This run uses the ASAP7 PDK with modified .lib files. The gates' delay, capacitance and power values were changed, so the results differ from those of the original ASAP7. The other PDK files (.lef, .gds, wire RC) are unchanged.

==> src/rtl/alu_share_if.sv <==
// Request/response bundle between two ALU requesters, the shared-ALU arbiter and the result consumer.
interface alu_share_if #(
    parameter int WIDTH = 32
);
    logic             req0_valid;
    logic             req0_ready;
    logic [WIDTH-1:0] req0_in1;
    logic [WIDTH-1:0] req0_in2;
    logic [3:0]       req0_op;

    logic             req1_valid;
    logic             req1_ready;
    logic [WIDTH-1:0] req1_in1;
    logic [WIDTH-1:0] req1_in2;
    logic [3:0]       req1_op;

    logic             rsp_valid;
    logic             rsp_ready;
    logic [WIDTH-1:0] rsp_data;
    logic             rsp_zero;
    logic             rsp_id;
    logic             rsp_err;

    modport slave (
        input  req0_valid, req0_in1, req0_in2, req0_op,
        input  req1_valid, req1_in1, req1_in2, req1_op,
        input  rsp_ready,
        output req0_ready, req1_ready,
        output rsp_valid, rsp_data, rsp_zero, rsp_id, rsp_err
    );

    modport master (
        output req0_valid, req0_in1, req0_in2, req0_op,
        output req1_valid, req1_in1, req1_in2, req1_op,
        output rsp_ready,
        input  req0_ready, req1_ready,
        input  rsp_valid, rsp_data, rsp_zero, rsp_id, rsp_err
    );
endinterface

==> src/rtl/alu_share_arbiter.sv <==
// Two-port arbiter in front of a single ALU; the result lands in a one-deep register
// tagged with the winning port and drains through a valid/ready response channel.
module alu_share_arbiter #(
    parameter int WIDTH     = 32,
    parameter int PRIO_MODE = 0
) (
    input  logic       clk,
    input  logic       reset,
    alu_share_if.slave bus
);
    localparam logic [3:0] OP_AND = 4'b0000;
    localparam logic [3:0] OP_OR  = 4'b0001;
    localparam logic [3:0] OP_ADD = 4'b0010;
    localparam logic [3:0] OP_SUB = 4'b0110;
    localparam logic [3:0] OP_SLT = 4'b0111;
    localparam logic [3:0] OP_XOR = 4'b1111;
    localparam logic       FIXED_PRIO = (PRIO_MODE != 0);

    typedef enum logic {S_EMPTY = 1'b0, S_FULL = 1'b1} state_t;

    state_t           r_state;
    state_t           w_state_nxt;
    logic             r_rr_ptr;
    logic [WIDTH-1:0] r_data;
    logic             r_zero;
    logic             r_id;
    logic             r_err;

    logic             w_can_accept;
    logic             w_grant0;
    logic             w_grant1;
    logic             w_accept;
    logic             w_sel_id;
    logic [WIDTH-1:0] w_in1;
    logic [WIDTH-1:0] w_in2;
    logic [3:0]       w_op;
    logic [WIDTH-1:0] w_alu_res;
    logic             w_alu_err;

    // MSB of the return value flags an unsupported opcode; the result field is then 0.
    function automatic logic [WIDTH:0] alu_eval(input logic [WIDTH-1:0] a,
                                                input logic [WIDTH-1:0] b,
                                                input logic [3:0]       op);
        logic signed [WIDTH-1:0] sa;
        logic signed [WIDTH-1:0] sb;
        logic [WIDTH:0]          res;
        sa  = a;
        sb  = b;
        res = '0;
        case (op)
            OP_ADD:  res[WIDTH-1:0] = a + b;
            OP_SUB:  res[WIDTH-1:0] = a - b;
            OP_AND:  res[WIDTH-1:0] = a & b;
            OP_OR:   res[WIDTH-1:0] = a | b;
            OP_XOR:  res[WIDTH-1:0] = a ^ b;
            OP_SLT:  res[WIDTH-1:0] = {{(WIDTH-1){1'b0}}, (sa < sb)};
            default: res[WIDTH]     = 1'b1;
        endcase
        return res;
    endfunction

    always_comb begin
        w_can_accept = ~reset & ((r_state == S_EMPTY) | bus.rsp_ready);
        w_grant0     = bus.req0_valid & (~bus.req1_valid | FIXED_PRIO | ~r_rr_ptr);
        w_grant1     = bus.req1_valid & ~w_grant0;
        w_accept     = w_can_accept & (w_grant0 | w_grant1);
        w_sel_id     = w_grant1;
        w_in1        = w_sel_id ? bus.req1_in1 : bus.req0_in1;
        w_in2        = w_sel_id ? bus.req1_in2 : bus.req0_in2;
        w_op         = w_sel_id ? bus.req1_op  : bus.req0_op;
    end

    assign {w_alu_err, w_alu_res} = alu_eval(w_in1, w_in2, w_op);

    assign bus.req0_ready = w_can_accept & w_grant0;
    assign bus.req1_ready = w_can_accept & w_grant1;

    always_ff @(posedge clk or posedge reset) begin
        if (reset) begin
            r_state <= S_EMPTY;
        end else begin
            r_state <= w_state_nxt;
        end
    end

    always_comb begin
        w_state_nxt = r_state;
        case (r_state)
            S_EMPTY: if (w_accept) w_state_nxt = S_FULL;
            S_FULL:  if (bus.rsp_ready & ~w_accept) w_state_nxt = S_EMPTY;
        endcase
    end

    // ALU -> result register boundary
    always_ff @(posedge clk or posedge reset) begin
        if (reset) begin
            r_data   <= '0;
            r_zero   <= 1'b0;
            r_id     <= 1'b0;
            r_err    <= 1'b0;
            r_rr_ptr <= 1'b0;
        end else if (w_accept) begin
            r_data   <= w_alu_res;
            r_zero   <= (w_alu_res == '0);
            r_id     <= w_sel_id;
            r_err    <= w_alu_err;
            r_rr_ptr <= ~w_sel_id;
        end
    end

    assign bus.rsp_valid = (r_state == S_FULL);
    assign bus.rsp_data  = r_data;
    assign bus.rsp_zero  = r_zero;
    assign bus.rsp_id    = r_id;
    assign bus.rsp_err   = r_err;
endmodule
==> src/flat_wrapper.sv <==
// flat-port wrapper written by rule: the top's interface ports become plain ports
module alu_share_arbiter_flat 
#(
    parameter int WIDTH     = 32,
    parameter int PRIO_MODE = 0
)
  (clk, reset, bus_req0_valid, bus_req0_in1, bus_req0_in2, bus_req0_op, bus_req1_valid, bus_req1_in1, bus_req1_in2, bus_req1_op, bus_rsp_ready, bus_req0_ready, bus_req1_ready, bus_rsp_valid, bus_rsp_data, bus_rsp_zero, bus_rsp_id, bus_rsp_err);
  alu_share_if #(.WIDTH(WIDTH)) bus_i ();
  input  logic clk;
  input  logic reset;
  input wire logic [$bits(bus_i.req0_valid)-1:0] bus_req0_valid;
  input wire logic [$bits(bus_i.req0_in1)-1:0] bus_req0_in1;
  input wire logic [$bits(bus_i.req0_in2)-1:0] bus_req0_in2;
  input wire logic [$bits(bus_i.req0_op)-1:0] bus_req0_op;
  input wire logic [$bits(bus_i.req1_valid)-1:0] bus_req1_valid;
  input wire logic [$bits(bus_i.req1_in1)-1:0] bus_req1_in1;
  input wire logic [$bits(bus_i.req1_in2)-1:0] bus_req1_in2;
  input wire logic [$bits(bus_i.req1_op)-1:0] bus_req1_op;
  input wire logic [$bits(bus_i.rsp_ready)-1:0] bus_rsp_ready;
  output wire logic [$bits(bus_i.req0_ready)-1:0] bus_req0_ready;
  output wire logic [$bits(bus_i.req1_ready)-1:0] bus_req1_ready;
  output wire logic [$bits(bus_i.rsp_valid)-1:0] bus_rsp_valid;
  output wire logic [$bits(bus_i.rsp_data)-1:0] bus_rsp_data;
  output wire logic [$bits(bus_i.rsp_zero)-1:0] bus_rsp_zero;
  output wire logic [$bits(bus_i.rsp_id)-1:0] bus_rsp_id;
  output wire logic [$bits(bus_i.rsp_err)-1:0] bus_rsp_err;
  assign bus_i.req0_valid = bus_req0_valid;
  assign bus_i.req0_in1 = bus_req0_in1;
  assign bus_i.req0_in2 = bus_req0_in2;
  assign bus_i.req0_op = bus_req0_op;
  assign bus_i.req1_valid = bus_req1_valid;
  assign bus_i.req1_in1 = bus_req1_in1;
  assign bus_i.req1_in2 = bus_req1_in2;
  assign bus_i.req1_op = bus_req1_op;
  assign bus_i.rsp_ready = bus_rsp_ready;
  assign bus_req0_ready = bus_i.req0_ready;
  assign bus_req1_ready = bus_i.req1_ready;
  assign bus_rsp_valid = bus_i.rsp_valid;
  assign bus_rsp_data = bus_i.rsp_data;
  assign bus_rsp_zero = bus_i.rsp_zero;
  assign bus_rsp_id = bus_i.rsp_id;
  assign bus_rsp_err = bus_i.rsp_err;
  alu_share_arbiter #(.WIDTH(WIDTH), .PRIO_MODE(PRIO_MODE)) u_core (.clk(clk), .reset(reset), .bus(bus_i));
endmodule
==> config.mk <==
export PLATFORM = asap7
export DESIGN_NAME = alu_share_arbiter_flat
export DESIGN_NICKNAME = d
export VERILOG_FILES = /design/src/rtl/alu_share_if.sv /design/src/rtl/alu_share_arbiter.sv /design/src/flat_wrapper.sv
export SDC_FILE = /design/constraint.sdc
export NUM_CORES = 1
export LEC_CHECK = 0
export ABC_AREA = 1
export ABC_CLOCK_PERIOD_IN_PS = 890
export BC_NLDM_LIB_FILES = /design/modified/asap7sc7p5t_AO_RVT_FF_nldm_211120.lib /design/modified/asap7sc7p5t_INVBUF_RVT_FF_nldm_220122.lib /design/modified/asap7sc7p5t_OA_RVT_FF_nldm_211120.lib /design/modified/asap7sc7p5t_SIMPLE_RVT_FF_nldm_211120.lib /design/modified/asap7sc7p5t_SEQ_RVT_FF_nldm_220123.lib
export BUFFER_PORTS_ARGS = -buffer_cell BUFx2_ASAP7_75t_R
export CAP_MARGIN = 20
export CORE_ASPECT_RATIO = 0.7
export CORE_MARGIN = 1
export CORE_UTILIZATION = 65
export CORNER = BC
export DETAILED_ROUTE_END_ITERATION = 12
export GPL_ROUTABILITY_DRIVEN = 0
export HOLD_SLACK_MARGIN = 8.0
export PLACE_DENSITY = 0.95
export SLEW_MARGIN = 20
export SYNTH_ARGS = -nofsm -noshare
export SYNTH_HDL_FRONTEND = slang
export SYNTH_SLANG_ARGS = --single-unit
==> constraint.sdc <==
# times in ps, capacitances in fF
create_clock -name clk -period 890 [get_ports clk]
set_input_delay 0 -clock clk [delete_from_list [all_inputs] [get_ports clk]]
set_output_delay 0 -clock clk [all_outputs]
set_load 1 [all_outputs]
==> asap7_excerpts/config.mk <==
# From asap7/config.mk (excerpt)
# The design's config.mk overrides what is set with ?=.
export DONT_USE_CELLS          = *x1p*_ASAP7* *xp*_ASAP7*
export DONT_USE_CELLS          += SDF* ICG*
export MIN_ROUTING_LAYER       ?= M2
export MIN_CLK_ROUTING_LAYER   ?= M4
export MAX_ROUTING_LAYER       ?= M7
==> asap7_excerpts/tech.lef <==
# From asap7/lef/asap7_tech_1x_201209.lef (excerpt)
LAYER M1
  TYPE ROUTING ;
  DIRECTION VERTICAL ;
  PITCH 0.036 ;
  WIDTH 0.018 ;
END M1
LAYER M2
  TYPE ROUTING ;
  DIRECTION HORIZONTAL ;
  WIDTH 0.018 ;
  PITCH 0.045 0.036 ;
END M2
LAYER M3
  TYPE ROUTING ;
  DIRECTION VERTICAL ;
  PITCH 0.036 ;
  WIDTH 0.018 ;
END M3
LAYER M4
  TYPE ROUTING ;
  DIRECTION HORIZONTAL ;
  PITCH 0.048 ;
  WIDTH 0.024 ;
END M4
LAYER M5
  TYPE ROUTING ;
  DIRECTION VERTICAL ;
  PITCH 0.048 ;
  WIDTH 0.024 ;
END M5
LAYER M6
  TYPE ROUTING ;
  DIRECTION HORIZONTAL ;
  PITCH 0.064 ;
  WIDTH 0.032 ;
END M6
LAYER M7
  TYPE ROUTING ;
  DIRECTION VERTICAL ;
  PITCH 0.064 ;
  WIDTH 0.032 ;
  TYPE ROUTING ;
  DIRECTION VERTICAL ;
END M7
# From asap7/lef/asap7sc7p5t_28_R_1x_220121a.lef (excerpt)
SITE asap7sc7p5t
  CLASS CORE ;
  SIZE 0.054 BY 0.270 ;
END asap7sc7p5t
==> asap7_excerpts/setRC.tcl <==
# From asap7/setRC.tcl (excerpt)
# Resistance in kohm and capacitance in fF, per um of wire. Final timing uses extracted values instead.
set_layer_rc -layer M2 -resistance 4.62311E-02 -capacitance 1.84542E-01
set_layer_rc -layer M3 -resistance 3.63251E-02 -capacitance 1.53955E-01
set_layer_rc -layer M4 -resistance 2.03083E-02 -capacitance 1.89434E-01
set_layer_rc -layer M5 -resistance 1.93005E-02 -capacitance 1.71593E-01
set_layer_rc -layer M6 -resistance 1.18619E-02 -capacitance 1.76146E-01
set_layer_rc -layer M7 -resistance 1.25311E-02 -capacitance 1.47030E-01
set_wire_rc -signal -resistance 3.23151E-02 -capacitance 1.73323E-01
set_wire_rc -clock -resistance 5.13971E-02 -capacitance 1.44549E-01
==> asap7_excerpts/modified/cells.lib <==
/* Modified .lib (not the original ASAP7 values) */
/* Excerpt of the modified library that the flow read. It holds, for a selection of cell families,
   the type with the most instances after synthesis of run 1. It also covers part of the worst setup
   path after synthesis of run 1. Some of that path's arcs have their delay table, with only the
   index points near the path's slews and loads. Where several tables fit an arc's edges, the
   slowest sets its delay; tables that set no delay on this path are left out. Further tables are
   examples, with their first few index points only. Units and nominal conditions, the same in each
   file, are given once. Everything else is left out. */
/* /design/modified/asap7sc7p5t_AO_RVT_FF_nldm_211120.lib (modified) */
library (asap7sc7p5t_AO_RVT_FF_nldm_211120) {
  delay_model : table_lookup;
  capacitive_load_unit (1,ff);
  leakage_power_unit : "1pW";
  time_unit : "1ps";
  voltage_unit : "1V";
  nom_voltage : 0.77;
  lu_table_template (delay_template_7x7_x1) {
    variable_1 : input_net_transition;
    variable_2 : total_output_net_capacitance;
  }
  power_lut_template (power_template_7x7_x1) {
    variable_1 : input_transition_time;
    variable_2 : total_output_net_capacitance;
  }
  cell (AOI21x1_ASAP7_75t_R) {
    area : 0.11664;
    leakage_power () {
      value : 47.6676;
    }
    pin (Y) {
      direction : output;
      function : "(!A1 * !B) + (!A2 * !B)";
      timing () {
        related_pin : "A2";
        timing_sense : negative_unate;
        timing_type : combinational;
        cell_rise (delay_template_7x7_x1) {
          index_1 ("20, 40");
          index_2 ("2.88, 5.76");
          values ( \
            "17.2658, 24.8673", \
            "21.0949, 29.5852" \
          );
        }
      }
      internal_power () {
        related_pin : "B";
        when : "(!A1 * !A2)";
        rise_power (power_template_7x7_x1) {
          index_1 ("5, 10");
          index_2 ("0.36, 0.72");
          values ( \
            "0.457968, 0.464711", \
            "0.450261, 0.454002" \
          );
        }
      }
    }
    pin (A1) {
      direction : input;
      capacitance : 1.30178;
    }
    pin (A2) {
      direction : input;
      capacitance : 1.14426;
    }
    pin (B) {
      direction : input;
      capacitance : 1.3037;
    }
  }
}
/* /design/modified/asap7sc7p5t_INVBUF_RVT_FF_nldm_220122.lib (modified) */
library (asap7sc7p5t_INVBUF_RVT_FF_nldm_211120) {
  lu_table_template (delay_template_7x7_x1) {
    variable_1 : input_net_transition;
    variable_2 : total_output_net_capacitance;
  }
  cell (BUFx2_ASAP7_75t_R) {
    area : 0.0729;
    leakage_power () {
      value : 67.8433;
    }
    pin (Y) {
      direction : output;
      function : "A";
    }
    pin (A) {
      direction : input;
      capacitance : 0.577042;
    }
  }
  cell (BUFx6f_ASAP7_75t_R) {
    area : 0.1458;
    pin (Y) {
      direction : output;
      function : "A";
      timing () {
        related_pin : "A";
        timing_sense : positive_unate;
        timing_type : combinational;
        cell_fall (delay_template_7x7_x1) {
          index_1 ("5, 10, 20");
          index_2 ("2.88, 5.76, 11.52");
          values ( \
            "11.5455, 13.1601, 15.8734", \
            "13.2314, 14.8343, 17.5676", \
            "16.2762, 17.9039, 20.5871" \
          );
        }
      }
    }
    pin (A) {
      direction : input;
      capacitance : 1.33316;
    }
  }
  cell (INVx1_ASAP7_75t_R) {
    area : 0.04374;
    leakage_power () {
      value : 25.4406;
    }
    pin (Y) {
      direction : output;
      function : "!A";
      timing () {
        related_pin : "A";
        timing_sense : negative_unate;
        timing_type : combinational;
        cell_rise (delay_template_7x7_x1) {
          index_1 ("5, 10, 20");
          index_2 ("0.72, 1.44");
          values ( \
            "8.2369, 11.3689", \
            "10.5809, 14.0359", \
            "13.8981, 18.4874" \
          );
        }
      }
    }
    pin (A) {
      direction : input;
      capacitance : 0.827296;
    }
  }
}
/* /design/modified/asap7sc7p5t_OA_RVT_FF_nldm_211120.lib (modified) */
library (asap7sc7p5t_OA_RVT_FF_nldm_211120) {
  lu_table_template (delay_template_7x7_x1) {
    variable_1 : input_net_transition;
    variable_2 : total_output_net_capacitance;
  }
  cell (OAI21x1_ASAP7_75t_R) {
    area : 0.11664;
    leakage_power () {
      value : 60.4392;
    }
    pin (Y) {
      direction : output;
      function : "(!A1 * !A2) + (!B)";
      timing () {
        related_pin : "A2";
        timing_sense : negative_unate;
        timing_type : combinational;
        cell_rise (delay_template_7x7_x1) {
          index_1 ("5, 10, 20, 40");
          index_2 ("0.72, 1.44, 2.88");
          values ( \
            "10.4428, 13.0155, 18.0759", \
            "12.0518, 14.6611, 19.7439", \
            "14.5526, 17.533, 23.0281", \
            "18.1794, 21.8189, 28.1857" \
          );
        }
      }
    }
    pin (A1) {
      direction : input;
      capacitance : 1.26399;
    }
    pin (A2) {
      direction : input;
      capacitance : 1.1005;
    }
    pin (B) {
      direction : input;
      capacitance : 1.40647;
    }
  }
}
/* /design/modified/asap7sc7p5t_SIMPLE_RVT_FF_nldm_211120.lib (modified) */
library (asap7sc7p5t_SIMPLE_RVT_FF_nldm_250407) {
  lu_table_template (delay_template_7x7) {
    variable_1 : input_net_transition;
    variable_2 : total_output_net_capacitance;
  }
  power_lut_template (power_template_7x7) {
    variable_1 : input_transition_time;
    variable_2 : total_output_net_capacitance;
  }
  cell (AND2x2_ASAP7_75t_R) {
    area : 0.08748;
    cell_leakage_power : 74.9394;
    leakage_power () {
      value : 74.9394;
    }
    pin (Y) {
      direction : output;
      function : "(A * B)";
    }
    pin (A) {
      direction : input;
      capacitance : 0.554216;
    }
    pin (B) {
      direction : input;
      capacitance : 0.565471;
    }
  }
  cell (AND3x1_ASAP7_75t_R) {
    area : 0.08748;
    pin (Y) {
      direction : output;
      function : "(A * B * C)";
      timing () {
        related_pin : "C";
        timing_sense : positive_unate;
        timing_type : combinational;
        cell_rise (delay_template_7x7) {
          index_1 ("20, 40, 80");
          index_2 ("0.72, 1.44");
          values ( \
            "22.8031, 25.9339", \
            "24.8756, 28.0939", \
            "28.0854, 31.3877" \
          );
        }
      }
    }
    pin (A) {
      direction : input;
      capacitance : 0.640256;
    }
    pin (B) {
      direction : input;
      capacitance : 0.600198;
    }
    pin (C) {
      direction : input;
      capacitance : 0.632509;
    }
  }
  cell (FAx1_ASAP7_75t_R) {
    area : 0.20412;
    cell_leakage_power : 78.5322;
    leakage_power () {
      value : 78.5322;
    }
    pin (CON) {
      direction : output;
      function : "(!A * !B) + (!A * !CI) + (!B * !CI)";
      timing () {
        related_pin : "CI";
        timing_sense : negative_unate;
        timing_type : combinational;
        when : "(!A * B)";
        cell_rise (delay_template_7x7) {
          index_1 ("10, 20");
          index_2 ("0.72, 1.44");
          values ( \
            "24.7343, 31.2204", \
            "29.85, 36.307" \
          );
        }
      }
    }
    pin (SN) {
      direction : output;
      function : "(A * B * !CI) + (A * !B * CI) + (!A * B * CI) + (!A * !B * !CI)";
    }
    pin (A) {
      direction : input;
      capacitance : 2.75843;
    }
    pin (B) {
      direction : input;
      capacitance : 3.02667;
    }
    pin (CI) {
      direction : input;
      capacitance : 2.22924;
    }
  }
  cell (NAND2x1_ASAP7_75t_R) {
    area : 0.08748;
    cell_leakage_power : 29.9393;
    leakage_power () {
      value : 29.9393;
    }
    pin (Y) {
      direction : output;
      function : "(!A) + (!B)";
      timing () {
        related_pin : "A";
        timing_sense : negative_unate;
        timing_type : combinational;
        cell_rise (delay_template_7x7) {
          index_1 ("5, 10, 20, 40");
          index_2 ("0.72, 1.44, 2.88");
          values ( \
            "9.46103, 11.9038, 16.6521", \
            "11.4607, 13.918, 18.6987", \
            "14.999, 17.9229, 22.8921", \
            "20.1209, 23.8786, 30.3532" \
          );
        }
      }
      internal_power () {
        related_pin : "B";
        rise_power (power_template_7x7) {
          index_1 ("5, 10");
          index_2 ("0.72, 1.44");
          values ( \
            "0.284891, 0.311478", \
            "0.259838, 0.282905" \
          );
        }
      }
    }
    pin (A) {
      direction : input;
      capacitance : 1.35951;
    }
    pin (B) {
      direction : input;
      capacitance : 1.36149;
    }
  }
  cell (NOR2x1_ASAP7_75t_R) {
    area : 0.08748;
    cell_leakage_power : 38.0745;
    leakage_power () {
      value : 38.0745;
    }
    pin (Y) {
      direction : output;
      function : "(!A * !B)";
      timing () {
        related_pin : "B";
        timing_sense : negative_unate;
        timing_type : combinational;
        cell_rise (delay_template_7x7) {
          index_1 ("20, 40, 80");
          index_2 ("1.44, 2.88");
          values ( \
            "20.2342, 27.8263", \
            "25.6799, 35.5931", \
            "32.8598, 45.9468" \
          );
        }
      }
    }
    pin (A) {
      direction : input;
      capacitance : 1.40538;
    }
    pin (B) {
      direction : input;
      capacitance : 1.42441;
    }
  }
  cell (OR2x2_ASAP7_75t_R) {
    area : 0.08748;
    cell_leakage_power : 55.5355;
    leakage_power () {
      value : 55.5355;
    }
    pin (Y) {
      direction : output;
      function : "(A) + (B)";
      timing () {
        related_pin : "B";
        timing_sense : positive_unate;
        timing_type : combinational;
        cell_fall (delay_template_7x7) {
          index_1 ("10, 20, 40");
          index_2 ("1.44, 2.88");
          values ( \
            "17.8929, 20.369", \
            "20.9523, 23.4146", \
            "25.6094, 28.1614" \
          );
        }
      }
    }
    pin (A) {
      direction : input;
      capacitance : 0.740614;
    }
    pin (B) {
      direction : input;
      capacitance : 0.737934;
    }
  }
  cell (TIEHIx1_ASAP7_75t_R) {
    area : 0.04374;
    cell_leakage_power : 0.614041;
    leakage_power () {
      value : 0.614041;
    }
    pin (H) {
      direction : output;
      function : "1";
    }
  }
  cell (XNOR2x2_ASAP7_75t_R) {
    area : 0.16038;
    pin (Y) {
      direction : output;
      function : "(A * B) + (!A * !B)";
      timing () {
        related_pin : "A";
        timing_sense : non_unate;
        timing_type : combinational;
        cell_rise (delay_template_7x7) {
          index_1 ("10, 20, 40, 80");
          index_2 ("5.76, 11.52");
          values ( \
            "27.6656, 35.2504", \
            "29.6548, 37.2375", \
            "32.5049, 40.0928", \
            "36.6182, 44.2056" \
          );
        }
      }
    }
    pin (A) {
      direction : input;
      capacitance : 1.17964;
    }
    pin (B) {
      direction : input;
      capacitance : 1.10563;
    }
  }
  cell (XOR2x2_ASAP7_75t_R) {
    area : 0.16038;
    cell_leakage_power : 85.1688;
    leakage_power () {
      value : 85.1688;
    }
    pin (Y) {
      direction : output;
      function : "(A * !B) + (!A * B)";
    }
    pin (A) {
      direction : input;
      capacitance : 1.08545;
    }
    pin (B) {
      direction : input;
      capacitance : 1.1791;
    }
  }
}
/* /design/modified/asap7sc7p5t_SEQ_RVT_FF_nldm_220123.lib (modified) */
library (asap7sc7p5t_SEQ_RVT_FF_nldm_220123) {
  lu_table_template (delay_template_7x7) {
    variable_1 : input_net_transition;
    variable_2 : total_output_net_capacitance;
  }
  power_lut_template (passive_power_template_7x1) {
    variable_1 : input_transition_time;
  }
  cell (DFFASRHQNx1_ASAP7_75t_R) {
    area : 0.37908;
    leakage_power () {
      value : 123.936;
    }
    pin (QN) {
      direction : output;
      function : "IQN";
      timing () {
        related_pin : "CLK";
        timing_sense : non_unate;
        timing_type : rising_edge;
        cell_fall (delay_template_7x7) {
          index_1 ("5, 10, 20");
          index_2 ("0.72, 1.44");
          values ( \
            "39.8094, 44.0804", \
            "41.4795, 45.7559", \
            "44.5339, 48.8036" \
          );
        }
      }
    }
    pin (CLK) {
      direction : input;
      capacitance : 0.714476;
      internal_power () {
        when : "(!D * !RESETN * !SETN * !QN)";
        rise_power (passive_power_template_7x1) {
          index_1 ("5, 10");
          values ( \
            "0.2676, 0.263728" \
          );
        }
      }
    }
    pin (D) {
      direction : input;
      capacitance : 0.885269;
    }
    pin (RESETN) {
      direction : input;
      capacitance : 1.14013;
    }
    pin (SETN) {
      direction : input;
      capacitance : 1.65353;
    }
    ff (IQN,IQNN) {
      clear : "!SETN";
      clocked_on : "CLK";
      next_state : "!D";
      preset : "!RESETN";
    }
  }
}
# results with the modified .lib
Word level (Yosys, flattened, before mapping)
Cells that the tools add are included.
W data, S select, Z words.
{ "totals": {"reg_bits": 37, "input_bits": 141, "elab_cells": 45} }
{ "op_classes": {"addsub": 2, "n_lt_le_gt_ge": 1, "eq_ne": 5, "muxes": 8, "bitwise": 20, "n_reduce_logical": 3} }
{ "op_table": {"columns": ["operator", "n"], "rows": [
  ["$pmux W32 S6", 1],
  ["$mux W32", 2],
  ["$add A32 B32 Y32", 1],
  ["$and A32 B32 Y32", 1],
  ["$logic_not A32 Y1", 1],
  ["$lt A32 B32 Y1", 1],
  ["$or A32 B32 Y32", 1],
  ["$sub A32 B32 Y32", 1],
  ["$xor A32 B32 Y32", 1],
  ["$eq A4 B3 Y1 const B", 2],
  ["$and A1 B1 Y1", 7],
  ["$not A1 Y1", 7],
  ["$reduce_or A6 Y1", 1],
  ["$eq A4 B1 Y1 const B", 1],
  ["$eq A4 B2 Y1 const B", 1],
  ["$eq A4 B4 Y1 const B", 1],
  ["$logic_not A4 Y1", 1],
  ["$mux W4", 1],
  ["$mux W1", 3],
  ["$or A1 B1 Y1", 3],
  ["$pmux W1 S2", 1]
]} }

Logic depth before layout (Yosys ltp)
Gate-level depths: netlist of run 1.
{ "depth": {"depth_word": 11, "ltp_mapped": 28} }

Least setup slack after synthesis of run 1
No wires, ideal clock.
{ "synth_timing": {"path_type": "register to register", "start": "register u_core.r_rr_ptr", "end": "register u_core.r_zero, in the netlist u_core.bus.rsp_zero", "setup_ps": 16.9, "arrival_time_ps": 564.2, "t_required_ps": 873.1, "path_slack_ps": 308.9, "path_stages_with_launch": 28, "path_buffers": 4, "period_less_slack_ps": 581.1, "cell_sequence": "DFFASRHQNx1 BUFx3 AO21x1 BUFx3 BUFx6f BUFx3 AOI21x1 XNOR2x2 NAND2x1 NOR2x1 NAND2x1 OR2x2 INVx1 AOI21x1 INVx1 AOI21x1 FAx1 AOI21x1 NAND2x1 OAI21x1 AOI21x1 AND3x1 AND3x1 NAND2x1 OR3x1 OR2x2 OR3x1 OAI21x1"} }
{ "synth_via": {"elab_chain_len": 9, "elab_cells_between_ends": 24, "classes_between": "2 x add/sub; 1 x order compare; 5 x eq/ne; 4 x mux; 10 x bitwise; 2 x reduce/logical"} }
{ "synth_rtl": {"columns": ["item", "line", "text"], "rows": [
  ["start: declaration", "alu_share_arbiter.sv:23", "logic r_rr_ptr;"],
  ["start signal: assignment", "alu_share_arbiter.sv:107", "r_rr_ptr <= ~w_sel_id;"],
  ["$not A1 Y1 *", "alu_share_arbiter.sv:64", "w_grant0 = bus.req0_valid & (~bus.req1_valid | FIXED_PRIO | ~r_rr_ptr);"],
  ["$or A1 B1 Y1 *", "alu_share_arbiter.sv:64", null],
  ["$and A1 B1 Y1 *", "alu_share_arbiter.sv:64", null],
  ["$not A1 Y1", "alu_share_arbiter.sv:65", "w_grant1 = bus.req1_valid & ~w_grant0;"],
  ["$and A1 B1 Y1", "alu_share_arbiter.sv:65", null],
  ["$mux W32, or another cell as far along", "alu_share_arbiter.sv:68", "w_in1 = w_sel_id ? bus.req1_in1 : bus.req0_in1;"],
  ["$sub A32 B32 Y32, or another cell as far along", "alu_share_arbiter.sv:52", "OP_SUB: res[WIDTH-1:0] = a - b;"],
  ["$pmux W32 S6", "alu_share_arbiter.sv:50", "case (op)"],
  ["$logic_not A32 Y1", "alu_share_arbiter.sv:104", "r_zero <= (w_alu_res == '0);"],
  ["end signal: assignment", "alu_share_arbiter.sv:104", null],
  ["end: declaration", "alu_share_arbiter.sv:25", "logic r_zero;"]
]} }
Mark *: on every way between the ends. The rest lies on a longest branch, timed or not.
A chain may end at the register's enable or synchronous reset.

Final worst setup path of run 1
Ends and elaborated chain as after synthesis.

The excerpt's cells in the synthesized netlist of run 1
{ "synth_cell_usage": {"columns": ["lib_cell", "n", "total_area_um2"], "rows": [
  ["AOI21x1", 288, 33.592],
  ["NAND2x1", 217, 18.983],
  ["INVx1", 214, 9.360],
  ["AND2x2", 107, 9.360],
  ["OAI21x1", 83, 9.681],
  ["XOR2x2", 73, 11.708],
  ["NOR2x1", 54, 4.724],
  ["BUFx2", 40, 2.916],
  ["DFFASRHQNx1", 37, 14.026],
  ["OR2x2", 33, 2.887],
  ["AND3x1", 28, 2.449],
  ["XNOR2x2", 22, 3.528],
  ["FAx1", 3, 0.612],
  ["BUFx6f", 2, 0.292],
  ["TIEHIx1", 1, 0.044],
  ["other types (22)", 270, 33.242],
  ["all cells", 1472, 157.406]
]} }

Worst setup path after synthesis of run 1, arc by arc
No wires, ideal clock.
{ "synth_path_start": {"path_type": "register to register", "launch_clock_arrival_ps": 0.0} }
{ "synth_arcs": {"columns": ["lib_cell", "arc", "edge_in_out", "input_transition_ps", "output_load_fF", "arc_delay_ps"], "rows": [
  ["DFFASRHQNx1", "CLK->QN", "rise->fall", 0.0, 0.69, 38.0],
  ["BUFx3", "A->Y", "fall->fall", 15.5, 6.34, 20.1],
  ["AO21x1", "A1->Y", "fall->fall", 13.7, 0.69, 17.2],
  ["BUFx3", "A->Y", "fall->fall", 7.5, 7.69, 18.7],
  ["BUFx6f", "A->Y", "fall->fall", 15.7, 10.31, 18.7],
  ["BUFx3", "A->Y", "fall->fall", 12.2, 11.44, 23.3],
  ["AOI21x1", "A2->Y", "fall->rise", 21.6, 4.89, 22.9],
  ["XNOR2x2", "A->Y", "rise->rise", 37.4, 7.91, 35.0],
  ["NAND2x1", "B->Y", "rise->fall", 27.5, 4.09, 22.0],
  ["NOR2x1", "B->Y", "fall->rise", 30.5, 2.64, 30.5],
  ["NAND2x1", "B->Y", "rise->fall", 40.6, 1.99, 17.4],
  ["OR2x2", "B->Y", "fall->fall", 23.1, 2.13, 22.9],
  ["(+4 left out)", null, null, null, null, null],
  ["FAx1", "CI->CON", "fall->rise", 18.8, 1.30, 34.5],
  ["AOI21x1", "B->Y", "rise->fall", 55.6, 1.32, 14.5],
  ["NAND2x1", "A->Y", "fall->rise", 19.2, 1.41, 17.5],
  ["OAI21x1", "B->Y", "rise->fall", 19.6, 1.30, 15.4],
  ["AOI21x1", "B->Y", "fall->rise", 22.5, 2.06, 16.6],
  ["AND3x1", "C->Y", "rise->rise", 21.1, 0.64, 22.6],
  ["AND3x1", "A->Y", "rise->rise", 10.6, 1.36, 23.7],
  ["NAND2x1", "B->Y", "rise->fall", 15.8, 0.79, 8.8],
  ["OR3x1", "B->Y", "fall->fall", 12.0, 0.74, 21.0],
  ["OR2x2", "A->Y", "fall->fall", 8.8, 0.79, 16.6],
  ["OR3x1", "B->Y", "fall->fall", 6.5, 1.10, 21.1],
  ["OAI21x1", "A2->Y", "fall->rise", 10.5, 0.89, 12.8]
]} }
{ "synth_path_end": {"arrival_time_ps": 564.2, "t_required_ps": 873.1, "path_slack_ps": 308.9} }

# results with the modified .lib
==> impl.org, run 1 <==
** Setup path
- Delay of the slowest critical-path stage :: 71 ps
- At the worst endpoint, the required time is 921 ps.
- Crit end category :: flip-flop
- Arr. time, crit path :: 754 ps
- Critical path, cell by cell :: BUFx6f > AO21x2 > BUFx6f > AOI21x1 > XNOR2x2 > NAND2x1 > OAI21x1 > AOI21x1 > OAI21x1 > AOI21x1 > INVx1 > AOI21x1 > FAx1 > AOI21x1 > NAND2x1 > OAI21x1 > AOI21x1 > AND3x1 > AND3x1 > NAND2x1 > OR3x1 > OR2x2 > OR3x1 > OAI21x1
- The worst setup path is launched from a flip-flop.
- Tracing the worst setup path back leads to its startpoint at u_core.r_rr_ptr.
- The endpoint identified for the worst register-to-register timing path is u_core.bus.rsp_zero.
- The cell that appears most often on the critical path is AOI21x1_ASAP7_75t_R.
- Worst r2r src :: u_core.r_rr_ptr
- The critical path ends at u_core.bus.rsp_zero.
- The slowest stage of the critical path is the AOI21x1_ASAP7_75t_R cell.
- In this run the register-to-register setup slack is 167 ps.
- Largest fanout on the critical path :: 71
- Critical path start-end classification :: flip-flop to flip-flop
- Worst reg-to-reg path cell count :: 24

** Clocking
- TritonCTS built the clock tree.
- Clock-pin slew was measured on the worst setup and hold paths at 25 ps.
- Clock buffer count from CTS :: 5
- Counting every sink on the clock net gives 37.
- The number of setup buffers added after CTS is 0.
- The root buffer cell chosen for the clock tree is BUFx4_ASAP7_75t_R.
- Max H-tree Level :: 2
- The clock reaches the later pin of the worst-skew pair after 47 ps.
- No sink is reached through more buffers than the 2 on the longest clock path.

** Pwr
- Of the total power, the clock network draws 0.075.
- Net load switching power :: 524 µW
- Largest voltage drop on the vdd net :: 2.43 mV
- The completed layout was analyzed and its total power is 955 µW.
- Relative contribution of sequential cells to total power :: 0.071
- Power share of the combinational group :: 0.854
- Of the total power, the share spent switching nets is 0.548.
- Leakage power total :: 61.2 nW
- For this design the ratio of total power to cell area is 5540 mW/mm².
- The internal power of the cells totals 431 µW.

** Min path
- The tightest min-delay check is of the primary input to async pin type.

** Detailed routing
- The count of nets left with antenna violations once routing finished came out at 0.
- In this run, the number of DRC markers left after iteration 0 of detailed routing was 384.
- The first detailed-routing pass ran for 6 iterations.
- Final WL :: 4550 µm
- In the routed design, unresolved DRC markers number 0.
- After detailed routing, the average wire length per cell comes to 2.61 µm.
- Dividing the detail-routed via count by the number of cells gives 8.26.
- Detailed routing inserted a total of 14414 vias.

** Global routing
- First-pass GRT wire length :: 6840 µm
- The total overflow left after global routing is 0.
- Total GRT Usage :: 0.174
- Pin count of the biggest net entering global routing :: 72
- Number of global-route vias before repair :: 12612

** Flow run
- Max-cap violations in this run came to 0.

** Layout
- Fraction of layout cells with a size suffix above 1 :: 0.279
- Number of nets in the final layout :: 1795
- Layout area overhead :: 9.62%
- 0 antenna diodes ended up in the layout.

** Placement
- Place WS :: 214 ps
- Summed over all nets, the half-perimeter wirelength after detailed placement is 3940 µm.
- The count of buffers added on input and output ports is 178.

** Synthesis
- Cell types occupying the most area after synthesis :: AOI21x1_ASAP7_75t_R 21%, NAND2x1_ASAP7_75t_R 12%, DFFASRHQNx1_ASAP7_75t_R 8.9%, AOI211x1_ASAP7_75t_R 7.7%, XOR2x2_ASAP7_75t_R 7.4%
- Synthesis produced 1472 cells.
- Counting flops and latches in the post-synthesis netlist gives 37.
- Synth Warn # :: 1
- The cell area that synthesis handed to floorplanning was 157 µm².
- Commonest cells post-synth :: 288 x AOI21x1_ASAP7_75t_R, 217 x NAND2x1_ASAP7_75t_R, 214 x INVx1_ASAP7_75t_R, 107 x AND2x2_ASAP7_75t_R, 99 x AO21x1_ASAP7_75t_R
- The share of the Yosys chip area taken by registers is 0.0891.
- The netlist uses 37 different library cells.
- Share of the synthesized area in the top cell type :: 0.213
- AOI21x1_ASAP7_75t_R is the most common cell in the netlist.
- Main flop type after synthesis :: DFFASRHQNx1_ASAP7_75t_R
- The synthesized design spends more area on one cell type than any other, namely AOI21x1_ASAP7_75t_R.
- Mean cell area of the mapped netlist :: 0.107 µm²
- In the synthesized netlist the async set-or-reset flop fraction comes to 1.00.

** Floorplanning
- Pin placement for this block handled 179 I/O pins.
- Core footprint :: 235 µm²
- Initial core utilization :: 0.670
- Width of the chip :: 20.6 µm
- Row generation in the floorplan step produced 47 rows.
- The die covers 309 µm².
- Die Span Y :: 15.0 µm

** Outcome
- The run finished with clean final reports.

** Timing
- Setup violations remaining at the end of the flow were counted as 0.
- Achievable Freq :: 1380 MHz
- Post-route setup slack :: 167 ps
- At the pin with the least slew margin, the transition time is 240 ps.
- Measured against its own limit, the worst slew margin works out to 0.250.
- Unrepaired setup endpoints after global routing :: no
- After layout, the minimum clock period comes to 723 ps.
- Share of the clock period used by the worst path after layout :: 0.812
- Fin. Hold Viols :: 0
- Number of pins exceeding their max-slew limit in the final report :: 0
- For the final database, setup skew stands at 5.41 ps.
- Setup TNS :: 0 ps
-- cell families after synthesis --
kind of cell	synth area share
AOI/OAI and AO/OA	0.456
adders and majority gates	0.00472
buffers and inverters	0.0923
DFF	0.0891
and+or+nand+nor	0.261
other	0.000278
xor gates and xnor gates	0.0968
-- worst min-delay path by stage --
stage | startpoint | to | cells past startpoint
floorplan | bus_rsp_ready | u_core.bus.rsp_valid | 1
global placement | bus_rsp_ready | u_core.bus.rsp_valid | 2
detailed placement | bus_rsp_ready | u_core.bus.rsp_valid | 2
CTS | reset | u_core.bus.rsp_err | 5
global route | reset | u_core.bus.rsp_err | 5
finish | reset | u_core.bus.rsp_err | 5
-- metrics by stage --
stage / utilization / std cells / area, µm² / hold WS [ps]
floorplan: - / 1508 / 159 / -2.29
global placement: 0.727 / 1731 / 171 / 11.5
detailed placement: 0.727 / 1731 / 171 / 11.6
CTS: 0.734 / 1746 / 173 / 10.1
global route: 0.734 / 1746 / 173 / 13.1
finish: 0.734 / 1746 / 173 / 8.13
-- placed cells by master, fill, tap and decap left out, types with 22 or more instances in the layout --
cell / count
BUFx2_ASAP7_75t_R: 185
AO21x1_ASAP7_75t_R: 98
AOI21x1_ASAP7_75t_R: 288
AND3x1_ASAP7_75t_R: 28
XOR2x2_ASAP7_75t_R: 73
NOR2x1_ASAP7_75t_R: 54
DFFASRHQNx1_ASAP7_75t_R: 37
NAND2x1_ASAP7_75t_R: 217
OAI21x1_ASAP7_75t_R: 83
OR2x2_ASAP7_75t_R: 33
AND2x2_ASAP7_75t_R: 107
XNOR2x2_ASAP7_75t_R: 22
TIEHIx1_ASAP7_75t_R: 37
AOI211x1_ASAP7_75t_R: 69
INVx1_ASAP7_75t_R: 213
-- registers in the layout (all words and copies together) (netlist names) --
register and flops:
u_core.bus.rsp_err 1, u_core.bus.rsp_valid 1, u_core.bus.rsp_data 32, u_core.r_rr_ptr 1, u_core.bus.rsp_zero 1, u_core.bus.rsp_id 1
-- area by class of cell --
class / count / area, µm²
Multi-Input combinational cell: 1157 / 129
Clock buffer: 7 / 1.06
Fill cell: 1074 / 62.5
Tap cell: 94 / 2.74
Clock inverter: 1 / 0.102
Sequential cell: 37 / 14.0
Timing Repair Buffer: 196 / 14.6
Inverter: 217 / 9.56
Tie cell: 37 / 1.62
-- layer usage --
metal	GRT usage	up-vias	wire length (µm)
M3	0.279	1627	1800
M2	0.437	7415	1460
M1	-	5250	-
M5	0.0142	22	59
M4	0.124	100	1200
M6	0.00402	0	27
M7	0	-	0
-- worst max-delay path: cells and delay by family (launching register included) --
family / cells / cell delay [ps]
xor+xnor: 1 / 35
buf+inv: 3 / 72
simple gates: 8 / 146
compound gates: 11 / 288
fa+ha+maj: 1 / 38
flops: 1 / 50
-- power groups by stage --
stage | sequential, mW | clock, mW | combinational [mW]
floorplan | 0.0685 | 0 | 0.688
global placement | 0.0687 | 0 | 0.788
detailed placement | 0.0693 | 0 | 0.799
CTS | 0.0679 | 0.0714 | 0.801
global route | 0.0687 | 0.0733 | 0.835
finish | 0.0678 | 0.0717 | 0.816
-- repair_timing --
action | 4_1_cts | 5_1_grt
hold endpoints to repair | 38 | 0
gates resized for setup | 0 | 0
hold buffers | 7 | 0
(Power assumes the default switching activity.)
==> run 2, diff against run 1 <==
- ABC_CLOCK_PERIOD_IN_PS: 890 -> 680
- CORE_UTILIZATION: 65 -> 60
- clock period: 890 -> 680 ps (I/O delays scaled with it)
# results with the modified .lib
==> run 2 against run 1 <==
Sequential power rose by 31%. Non-clock buffer count increased by 9. Die area up 7.4%. Critical path depth shrank 1. Combinational power increased by 31%. Clock power down 6.0%. Setup slack worse by 140 ps. Total power up 28%. Utilization shrank 5.7 points. First-iteration DRC count down 23%. Largest cell class unchanged. Largest power group unchanged. Highest routed layer unchanged.
==> impl.org, run 2 (synthesized netlist as in run 1, its figures left out) <==
** Timing
- The transition time at the pin with the least slew margin is 230 ps (-10.0 ps).
- Final setup viols :: 0 (unchanged)
- Final critical delay including setup and external delays :: 654 ps (-69.0 ps)
- Achievable Freq :: 1530 MHz (+11%)
- Fin. Hold Viols :: 0 (unchanged)
- The setup total negative slack is 0 ps (unchanged).
- The worst slew slack as a fraction of its limit came to 0.281 (+0.0313).
- Share of the clock period used by the worst path after layout :: 0.961 (+0.149)
- Number of pins exceeding their max-slew limit in the final report :: 0 (unchanged)
- The clock skew after layout came to 3.80 ps (-1.61 ps).
- Setup repair after global routing left no endpoint under its margin.

** Setup path
- The critical path goes through BUFx6f > AOI211x1 > AOI21x1 > XOR2x2 > NAND2x1 > NOR2x1 > AOI21x1 > OAI21x1 > AOI21x1 > INVx1 > AOI21x1 > FAx1 > AOI21x1 > NAND2x1 > OAI21x1 > AOI21x1 > AND3x1 > AND3x1 > NAND2x1 > OR3x1 > OR2x2 > OR3x1 > OAI21x1.
- The cell family contributing the most delay on the critical path is compound AO/OA/AOI/OAI gates.
- Largest fanout on the critical path :: 70 (-1.4%)
- The critical path data required time was 710 ps (-211 ps).
- The peak per-stage delay on the critical path is 53 ps (-19 ps).
- Critical path start-end classification :: flip-flop to flip-flop
- The data arrival at the endpoint of the critical path is 684 ps (-70 ps).
- Cell with the largest stage delay on the worst path :: DFFASRHQNx1_ASAP7_75t_R
- Buffer and inverter count on the worst path :: 2 (-1)
- Crit end category :: flip-flop
- CP startpoint kind :: flip-flop
- Most used cell, CP :: AOI21x1_ASAP7_75t_R

** Flow run
- Max-cap violations :: 0 (unchanged)

** Floorplanning
- The die footprint came to 332 µm² (+7.4%).
- Width of the chip :: 21.4 µm (+3.7%)
- The floorplan die height came to 15.6 µm (+3.5%).
- The initial core utilization is 0.615 (-0.0542).
- The core area was 256 µm² (+8.8%).
- Top-Level Pins :: 179 (unchanged)
- Num rows :: 49 (+4.3%)

** Detailed routing
- Number of search-and-repair iterations in the first detailed-routing pass :: 4 (-2)
- Post-route DRC violation count :: 0 (unchanged)
- Number of DRC markers in iteration 0 :: 296 (-23%)
- The routed wire length came to 4430 µm (-2.7%).
- Via/cell ratio :: 8.18 (-0.86%)
- Antenna-violating nets left :: 0 (unchanged)
- Average wire per cell in the routed design :: 2.52 µm (-3.4%)
- The via count of the routed design is 14397 (-0.12%).

** Placement
- Port bufs :: 178 (unchanged)
- DPL Wire Length :: 3860 µm (-2.1%)
- The total cell area at the placement stage is 171 µm² (+0.36%).

** Pwr
- Leakage power total :: 61.3 nW (+0.17%)
- Largest voltage drop on the vdd net :: 1.93 mV (-20%)
- Power density over cell area :: 7050 mW/mm² (+27%)

** Global routing
- Number of global-route vias before repair :: 12787 (+1.4%)
- Total GRT Usage :: 0.159 (-0.0147)
- Total grt overflow :: 0 (unchanged)
- First-pass GRT wire length :: 6740 µm (-1.4%)
- Pin count of the biggest net entering global routing :: 71 (-1.4%)

** Clocking
- CTS Buffer Depth :: 2 (unchanged)
- CTS clk-pin slew, worst paths :: 23 ps (-2 ps)
- In this run the clock root is driven by a BUFx4_ASAP7_75t_R.
- The number of clock sinks was 37 (unchanged).
- The number of CTS-inserted buffers is 5 (unchanged).
- CTS tree :: done
- Max H-tree Level :: 2 (unchanged)
- The later-pin clock latency in the skew report came to 46 ps (about the same).

** Layout
- The finished layout cell area came to 173 µm² (+0.40%).
- Layout area overhead :: 10.1%
- The flip-flop count of the largest register, all copies and words added was 32 (unchanged).
- Most frequent cells in the layout :: 288 x AOI21x1_ASAP7_75t_R, 216 x NAND2x1_ASAP7_75t_R, 213 x INVx1_ASAP7_75t_R, 185 x BUFx2_ASAP7_75t_R, 107 x AND2x2_ASAP7_75t_R
- The ratio of cells with drive above 1 in the final layout came to 0.284 (+0.00451).
- Number of nets in the final layout :: 1804 (+0.50%)
- Leading cell type in the layout, fill and taps excluded :: AOI21x1_ASAP7_75t_R
- Number of antenna diodes :: 0 (unchanged)

** Outcome
- The flow ran to the end, and the final reports show no timing, DRC or antenna violations.

** Min path
- Tightest Hold Check Type :: primary input to async pin
[run 2: changes by cell type in the layout (fill, tap and decap cells not counted)]
cell,change
BUFx3_ASAP7_75t_R,+7
INVx3_ASAP7_75t_R,+2
BUFx6f_ASAP7_75t_R,+2
INVx5_ASAP7_75t_R,-1
NAND2x1_ASAP7_75t_R,-1
BUFx24_ASAP7_75t_R,-1
NAND2x2_ASAP7_75t_R,+1
[run 2: worst paths after layout]
kind | slack (ps) | endpoint | cells after the start | from
min | 3 | u_core.bus.rsp_data[5] | 5 | reset
max | 26 | u_core.bus.rsp_zero | 23 | u_core.r_rr_ptr
min reg2reg | 45 | u_core.bus.rsp_data[2] | 1 | u_core.bus.rsp_data[2]
max reg2reg | 26 | u_core.bus.rsp_zero | 23 | u_core.r_rr_ptr
max in group asynchronous | 634 | u_core.bus.rsp_data[1] | 5 | reset
min in group clk | 20 | u_core.bus.rsp_err | 6 | bus_req0_op[1]
[run 2: power by group]
part | switching, mW | leakage (nW) | total (mW) | internal (mW)
clock | 0.0382 | 0.449 | 0.0674 | 0.0292
sequential | 0.00980 | 2.57 | 0.0888 | 0.0790
combinational | 0.630 | 58.3 | 1.07 | 0.435
[run 2: layout make-up]
type / count / area, µm²
clock buffer: 6 / 0.627
multi-input combinational: 1157 / 129
fill: 1197 / 82.5
sequential: 37 / 14.0
inverter: 217 / 9.56
timing repair buffer: 205 / 15.5
tie: 37 / 1.62
clock inverter: 2 / 0.146
tap: 98 / 2.86
[run 2: per-layer routing]
metal	global-route usage	wire, µm
M7	0	0
M6	0.00227	14
M5	0.0155	68
M4	0.115	1100
M3	0.267	1820
M2	0.385	1430
[run 2: what timing repair did]
item,CTS,global route
hold endpoints to repair,38,0
pin swaps,0,1
setup endpoints to repair,1,1
cloned,0,0
hold buffers,7,0
gates resized for setup,1,0
setup buffers,0,4
[run 2: worst reg2reg max path: stages, from the launching register on]
cell and delay [ps]:
DFFASRHQNx1_ASAP7_75t_R 53, BUFx6f_ASAP7_75t_R 38, AOI211x1_ASAP7_75t_R 54, AOI21x1_ASAP7_75t_R 39, XOR2x2_ASAP7_75t_R 45, NAND2x1_ASAP7_75t_R 26
NOR2x1_ASAP7_75t_R 35, AOI21x1_ASAP7_75t_R 22, OAI21x1_ASAP7_75t_R 22, AOI21x1_ASAP7_75t_R 19, INVx1_ASAP7_75t_R 18, AOI21x1_ASAP7_75t_R 13
FAx1_ASAP7_75t_R 43, AOI21x1_ASAP7_75t_R 18, NAND2x1_ASAP7_75t_R 20, OAI21x1_ASAP7_75t_R 17, AOI21x1_ASAP7_75t_R 21, AND3x1_ASAP7_75t_R 24
AND3x1_ASAP7_75t_R 24, NAND2x1_ASAP7_75t_R 10, OR3x1_ASAP7_75t_R 23, OR2x2_ASAP7_75t_R 18, OR3x1_ASAP7_75t_R 22, OAI21x1_ASAP7_75t_R 14
[run 2: through the flow]
| stage | setup WS, ps | instances | total power, mW | hold slack (ps) | util |
|---|---|---|---|---|---|
| floorplan | 98.9 | 1508 | 0.990 | -2.29 | - |
| global placement | 12.3 | 1740 | 1.12 | 11.2 | 0.671 |
| detailed placement | 1.48 | 1740 | 1.14 | 11.7 | 0.671 |
| CTS | 25.7 | 1755 | 1.21 | 11.3 | 0.676 |
| global route | 10.4 | 1759 | 1.26 | 9.06 | 0.677 |
| finish | 26.3 | 1759 | 1.22 | 3.22 | 0.677 |
==> run 3, diff against run 2 <==
- CORE_UTILIZATION: 60 -> 45
- PLACE_DENSITY: 0.95 -> 0.78
# results with the modified .lib
==> run 3 against run 2 <==
Largest cell class unchanged. Sequential power is 0.6% higher. Critical path type unchanged. Largest power group unchanged. First-iteration DRC count up 25%. Routed wire length is 5.7% higher. Critical path depth decreased by 7. Total power up 4.3%. Non-clock buffer count shrank 4. Flip-flop and latch count is the same. Highest routed layer unchanged. Register-to-register slack improved by 7 ps. Clock skew increased by 0.69 ps.
==> impl.org, run 3 (synthesized netlist as in run 1, its figures left out) <==
** Outcome
- The run finished with clean final reports.

** Floorplanning
- The top-level I/O count is 179 (unchanged).
- Core footprint :: 343 µm² (+34%)
- Die Span Y :: 17.6 µm (+13%)
- Width of the chip :: 24.4 µm (+14%)
- Initial core utilization :: 0.459 (-0.157)
- Die Footprint :: 430 µm² (+29%)
- Num rows :: 57 (+16%)

** Detailed routing
- The violation count after the first detailed-routing iteration was 369 (+25%).
- Number of search-and-repair iterations in the first detailed-routing pass :: 4 (unchanged)
- The remaining number of nets flagged by the antenna check after routing came to 0 (unchanged).
- The average detailed-routed wire length per instance was 2.64 µm (+5.0%).
- M2 wire length :: 1780 µm (+25%)
- M3 wire length :: 1750 µm (-3.5%)
- Final WL :: 4680 µm (+5.7%)
- Via/cell ratio :: 8.04 (-1.8%)
- The count of unresolved DRC violations after routing is 0 (unchanged).
- Detailed-routed wire length on M4 :: 1060 µm (-3.5%)
- The via count of the routed design is 14232 (-1.1%).

** Clocking
- The count of buffers added by post-CTS timing repair for setup came to 0 (unchanged).
- The number of clock sinks is 37 (unchanged).
- Clock buffer count from CTS :: 5 (unchanged)
- The post-CTS clock slew at the launch and capture registers of the worst setup and hold paths is 17 ps (-5 ps).
- CTS tree :: done
- The buffer levels on the longest clock path was 2 (unchanged).
- Max H-tree Level :: 2 (unchanged)
- The cell sitting at the root of the clock tree is a BUFx8_ASAP7_75t_R.
- Clock network latency to the later pin of the worst-skew pair :: 41 ps (-5 ps)

** Pwr
- The total power divided by cell area came to 7310 mW/mm² (+3.6%).
- Largest voltage drop on the vdd net :: 2.65 mV (+37%)
- Leakage power total :: 62.1 nW (+1.3%)

** Timing
- Clock skew :: 4.49 ps (+0.687 ps)
- Final setup viols :: 0 (unchanged)
- Number of pins exceeding their max-slew limit in the final report :: 0 (unchanged)
- The transition time at the pin with the least slew margin is 218 ps (-11.5 ps).
- The final cycle utilization of the critical path was 0.951 (-0.00987).
- The minimum clock period after layout was 647 ps (-6.71 ps).
- The hold violation total from the final report was 0 (unchanged).
- The maximum operating frequency was 1550 MHz (+1.0%).
- The worst slew slack as a fraction of its limit was 0.317 (+0.0359).
- Unrepaired setup endpoints after global routing :: no
- Setup TNS :: 0 ps (unchanged)

** Flow run
- The count of maximum capacitance violations came to 0 (unchanged).

** Layout
- The final instance count without filler cells is 1771 (+0.68%).
- The flip-flop count of the largest register, all copies and words added came to 32 (unchanged).
- The area growth from synthesis to layout is 10.8%.
- The ratio of cells with drive above 1 in the final layout is 0.281 (-0.00233).
- The total number of nets in the final design came to 1800 (-0.22%).
- Most frequent cells in the layout :: 288 x AOI21x1_ASAP7_75t_R, 217 x NAND2x1_ASAP7_75t_R, 213 x INVx1_ASAP7_75t_R, 183 x BUFx2_ASAP7_75t_R, 107 x AND2x2_ASAP7_75t_R
- The combined flip-flop and latch cell area came to 14.0 µm² (unchanged).
- The library cell used most frequently in the layout, excluding fill and tap cells, is AOI21x1_ASAP7_75t_R.
- The area of the multi-input gates came to 129 µm² (about the same).
- Number of fill cells :: 1816 (+52%)
- The number of antenna diodes came to 0 (unchanged).
- The finished layout cell area is 174 µm² (+0.65%).

** Setup path
- CP startpoint kind :: flip-flop
- The number of buffers and inverters on the critical path was 3 (+1).
- Crit end category :: flip-flop
- Counting stages on the worst path, the most repeated cell is NAND2x1_ASAP7_75t_R.
- Cell with the largest stage delay on the worst path :: NAND2x1_ASAP7_75t_R
- Critical path start-end classification :: flip-flop to flip-flop
- Traced cell by cell, the critical path runs through BUFx3 > AOI21x1 > BUFx3 > NAND2x1 > AOI211x1 > NAND2x1 > INVx2 > AO22x1 > AO21x1 > AOI21x1 > NAND2x1 > OR2x2 > OR3x1 > OR2x2 > OR3x1 > OAI21x1.
- The data arrival at the endpoint of the critical path is 670 ps (-14 ps).
- The critical path data required time came to 703 ps (-7 ps).
- Worst path top cell family by delay :: simple AND/OR/NAND/NOR gates
- The biggest fanout along the worst timing path came to 18 (-74%).
- Delay of the slowest critical-path stage :: 138 ps (+85 ps)

** Global routing
- First-pass GRT wire length :: 6910 µm (+2.5%)
- Number of global-route vias before repair :: 12365 (-3.3%)
- The maximum number of pins on one net before global-route repair was 71 (unchanged).
- Total GRT Usage :: 0.130 (-0.0288)
- Total grt overflow :: 0 (unchanged)

** Min path
- In this run the worst hold path is classified as primary input to async pin.

** Placement
- The cell count after placement is 1758 (+1.0%).
- The number of buffer cells added on primary ports came to 178 (unchanged).
- The total cell area at the placement stage is 172 µm² (+0.58%).
- The total half-perimeter wirelength after legalization and detailed placement came to 4100 µm (+6.4%).
==> run 3: cell type report <==
cell class / instances / share of cell area
clock buffers: 6 / 0.00753
multi-input cells: 1157 / 0.739
inverters: 217 / 0.0549
well taps: 114 / 0.0191
clock inverters: 2 / 0.00117
tie cells: 37 / 0.00928
flip-flops and latches: 37 / 0.0804
repair buffers: 201 / 0.0889
==> run 3: where the power goes <==
group          leakage [nW]  internal (mW)  switching, mW
Combinational          58.4          0.436          0.637
Sequential             2.57         0.0793         0.0101
Clock                  1.08         0.0688         0.0436
==> run 3: path summary, 6_finish.rpt <==
path	start	end	slack (ps)	depth (start not counted)
setup reg to reg	u_core.r_rr_ptr	u_core.bus.rsp_zero	33	16
min in group clk	bus_rsp_ready	u_core.bus.rsp_valid	15	6
hold / removal	reset	u_core.bus.rsp_data[8]	8	4
setup / recovery	u_core.r_rr_ptr	u_core.bus.rsp_zero	33	16
hold reg to reg	u_core.bus.rsp_data[2]	u_core.bus.rsp_data[2]	46	1
max in group asynchronous	reset	u_core.bus.rsp_zero	646	4
==> run 3: metrics by stage <==
stage	power [mW]	hold WS, ps	setup WS [ps]	util
6_report	1.27	8.05	33.0	0.508
5_1_grt	1.31	10.6	16.1	0.508
4_1_cts	1.26	9.28	48.3	0.508
3_5_place_dp	1.15	11.2	43.0	0.503
3_3_place_gp	1.14	11.1	59.5	0.503
2_1_floorplan	0.990	-2.29	98.9	-
==> run 3: per-layer routing <==
metal	up-vias	share of wire	global-route usage
M6	0	0.00085	0
M5	10	0.016	0.0126
M7	-	0	0
M4	120	0.23	0.0864
M2	7416	0.38	0.346
M1	5260	-	-
M3	1426	0.37	0.200
==> run 3: worst register-to-register path, stage delays in order, from the launching register on <==
cell	delay [ps]
DFFASRHQNx1_ASAP7_75t_R	55
BUFx3_ASAP7_75t_R	20
AOI21x1_ASAP7_75t_R	30
BUFx3_ASAP7_75t_R	36
NAND2x1_ASAP7_75t_R	29
AOI211x1_ASAP7_75t_R	95
NAND2x1_ASAP7_75t_R	140
INVx2_ASAP7_75t_R	53
AO22x1_ASAP7_75t_R	36
AO21x1_ASAP7_75t_R	19
AOI21x1_ASAP7_75t_R	12
NAND2x1_ASAP7_75t_R	12
OR2x2_ASAP7_75t_R	19
OR3x1_ASAP7_75t_R	20
OR2x2_ASAP7_75t_R	18
OR3x1_ASAP7_75t_R	22
OAI21x1_ASAP7_75t_R	14
==> run 3: timing repair <==
action,in CTS,in global routing
hold buffers,5,0
endpoints found under the setup margin,0,0
gates resized for setup,0,0
hold endpoints to repair,38,0
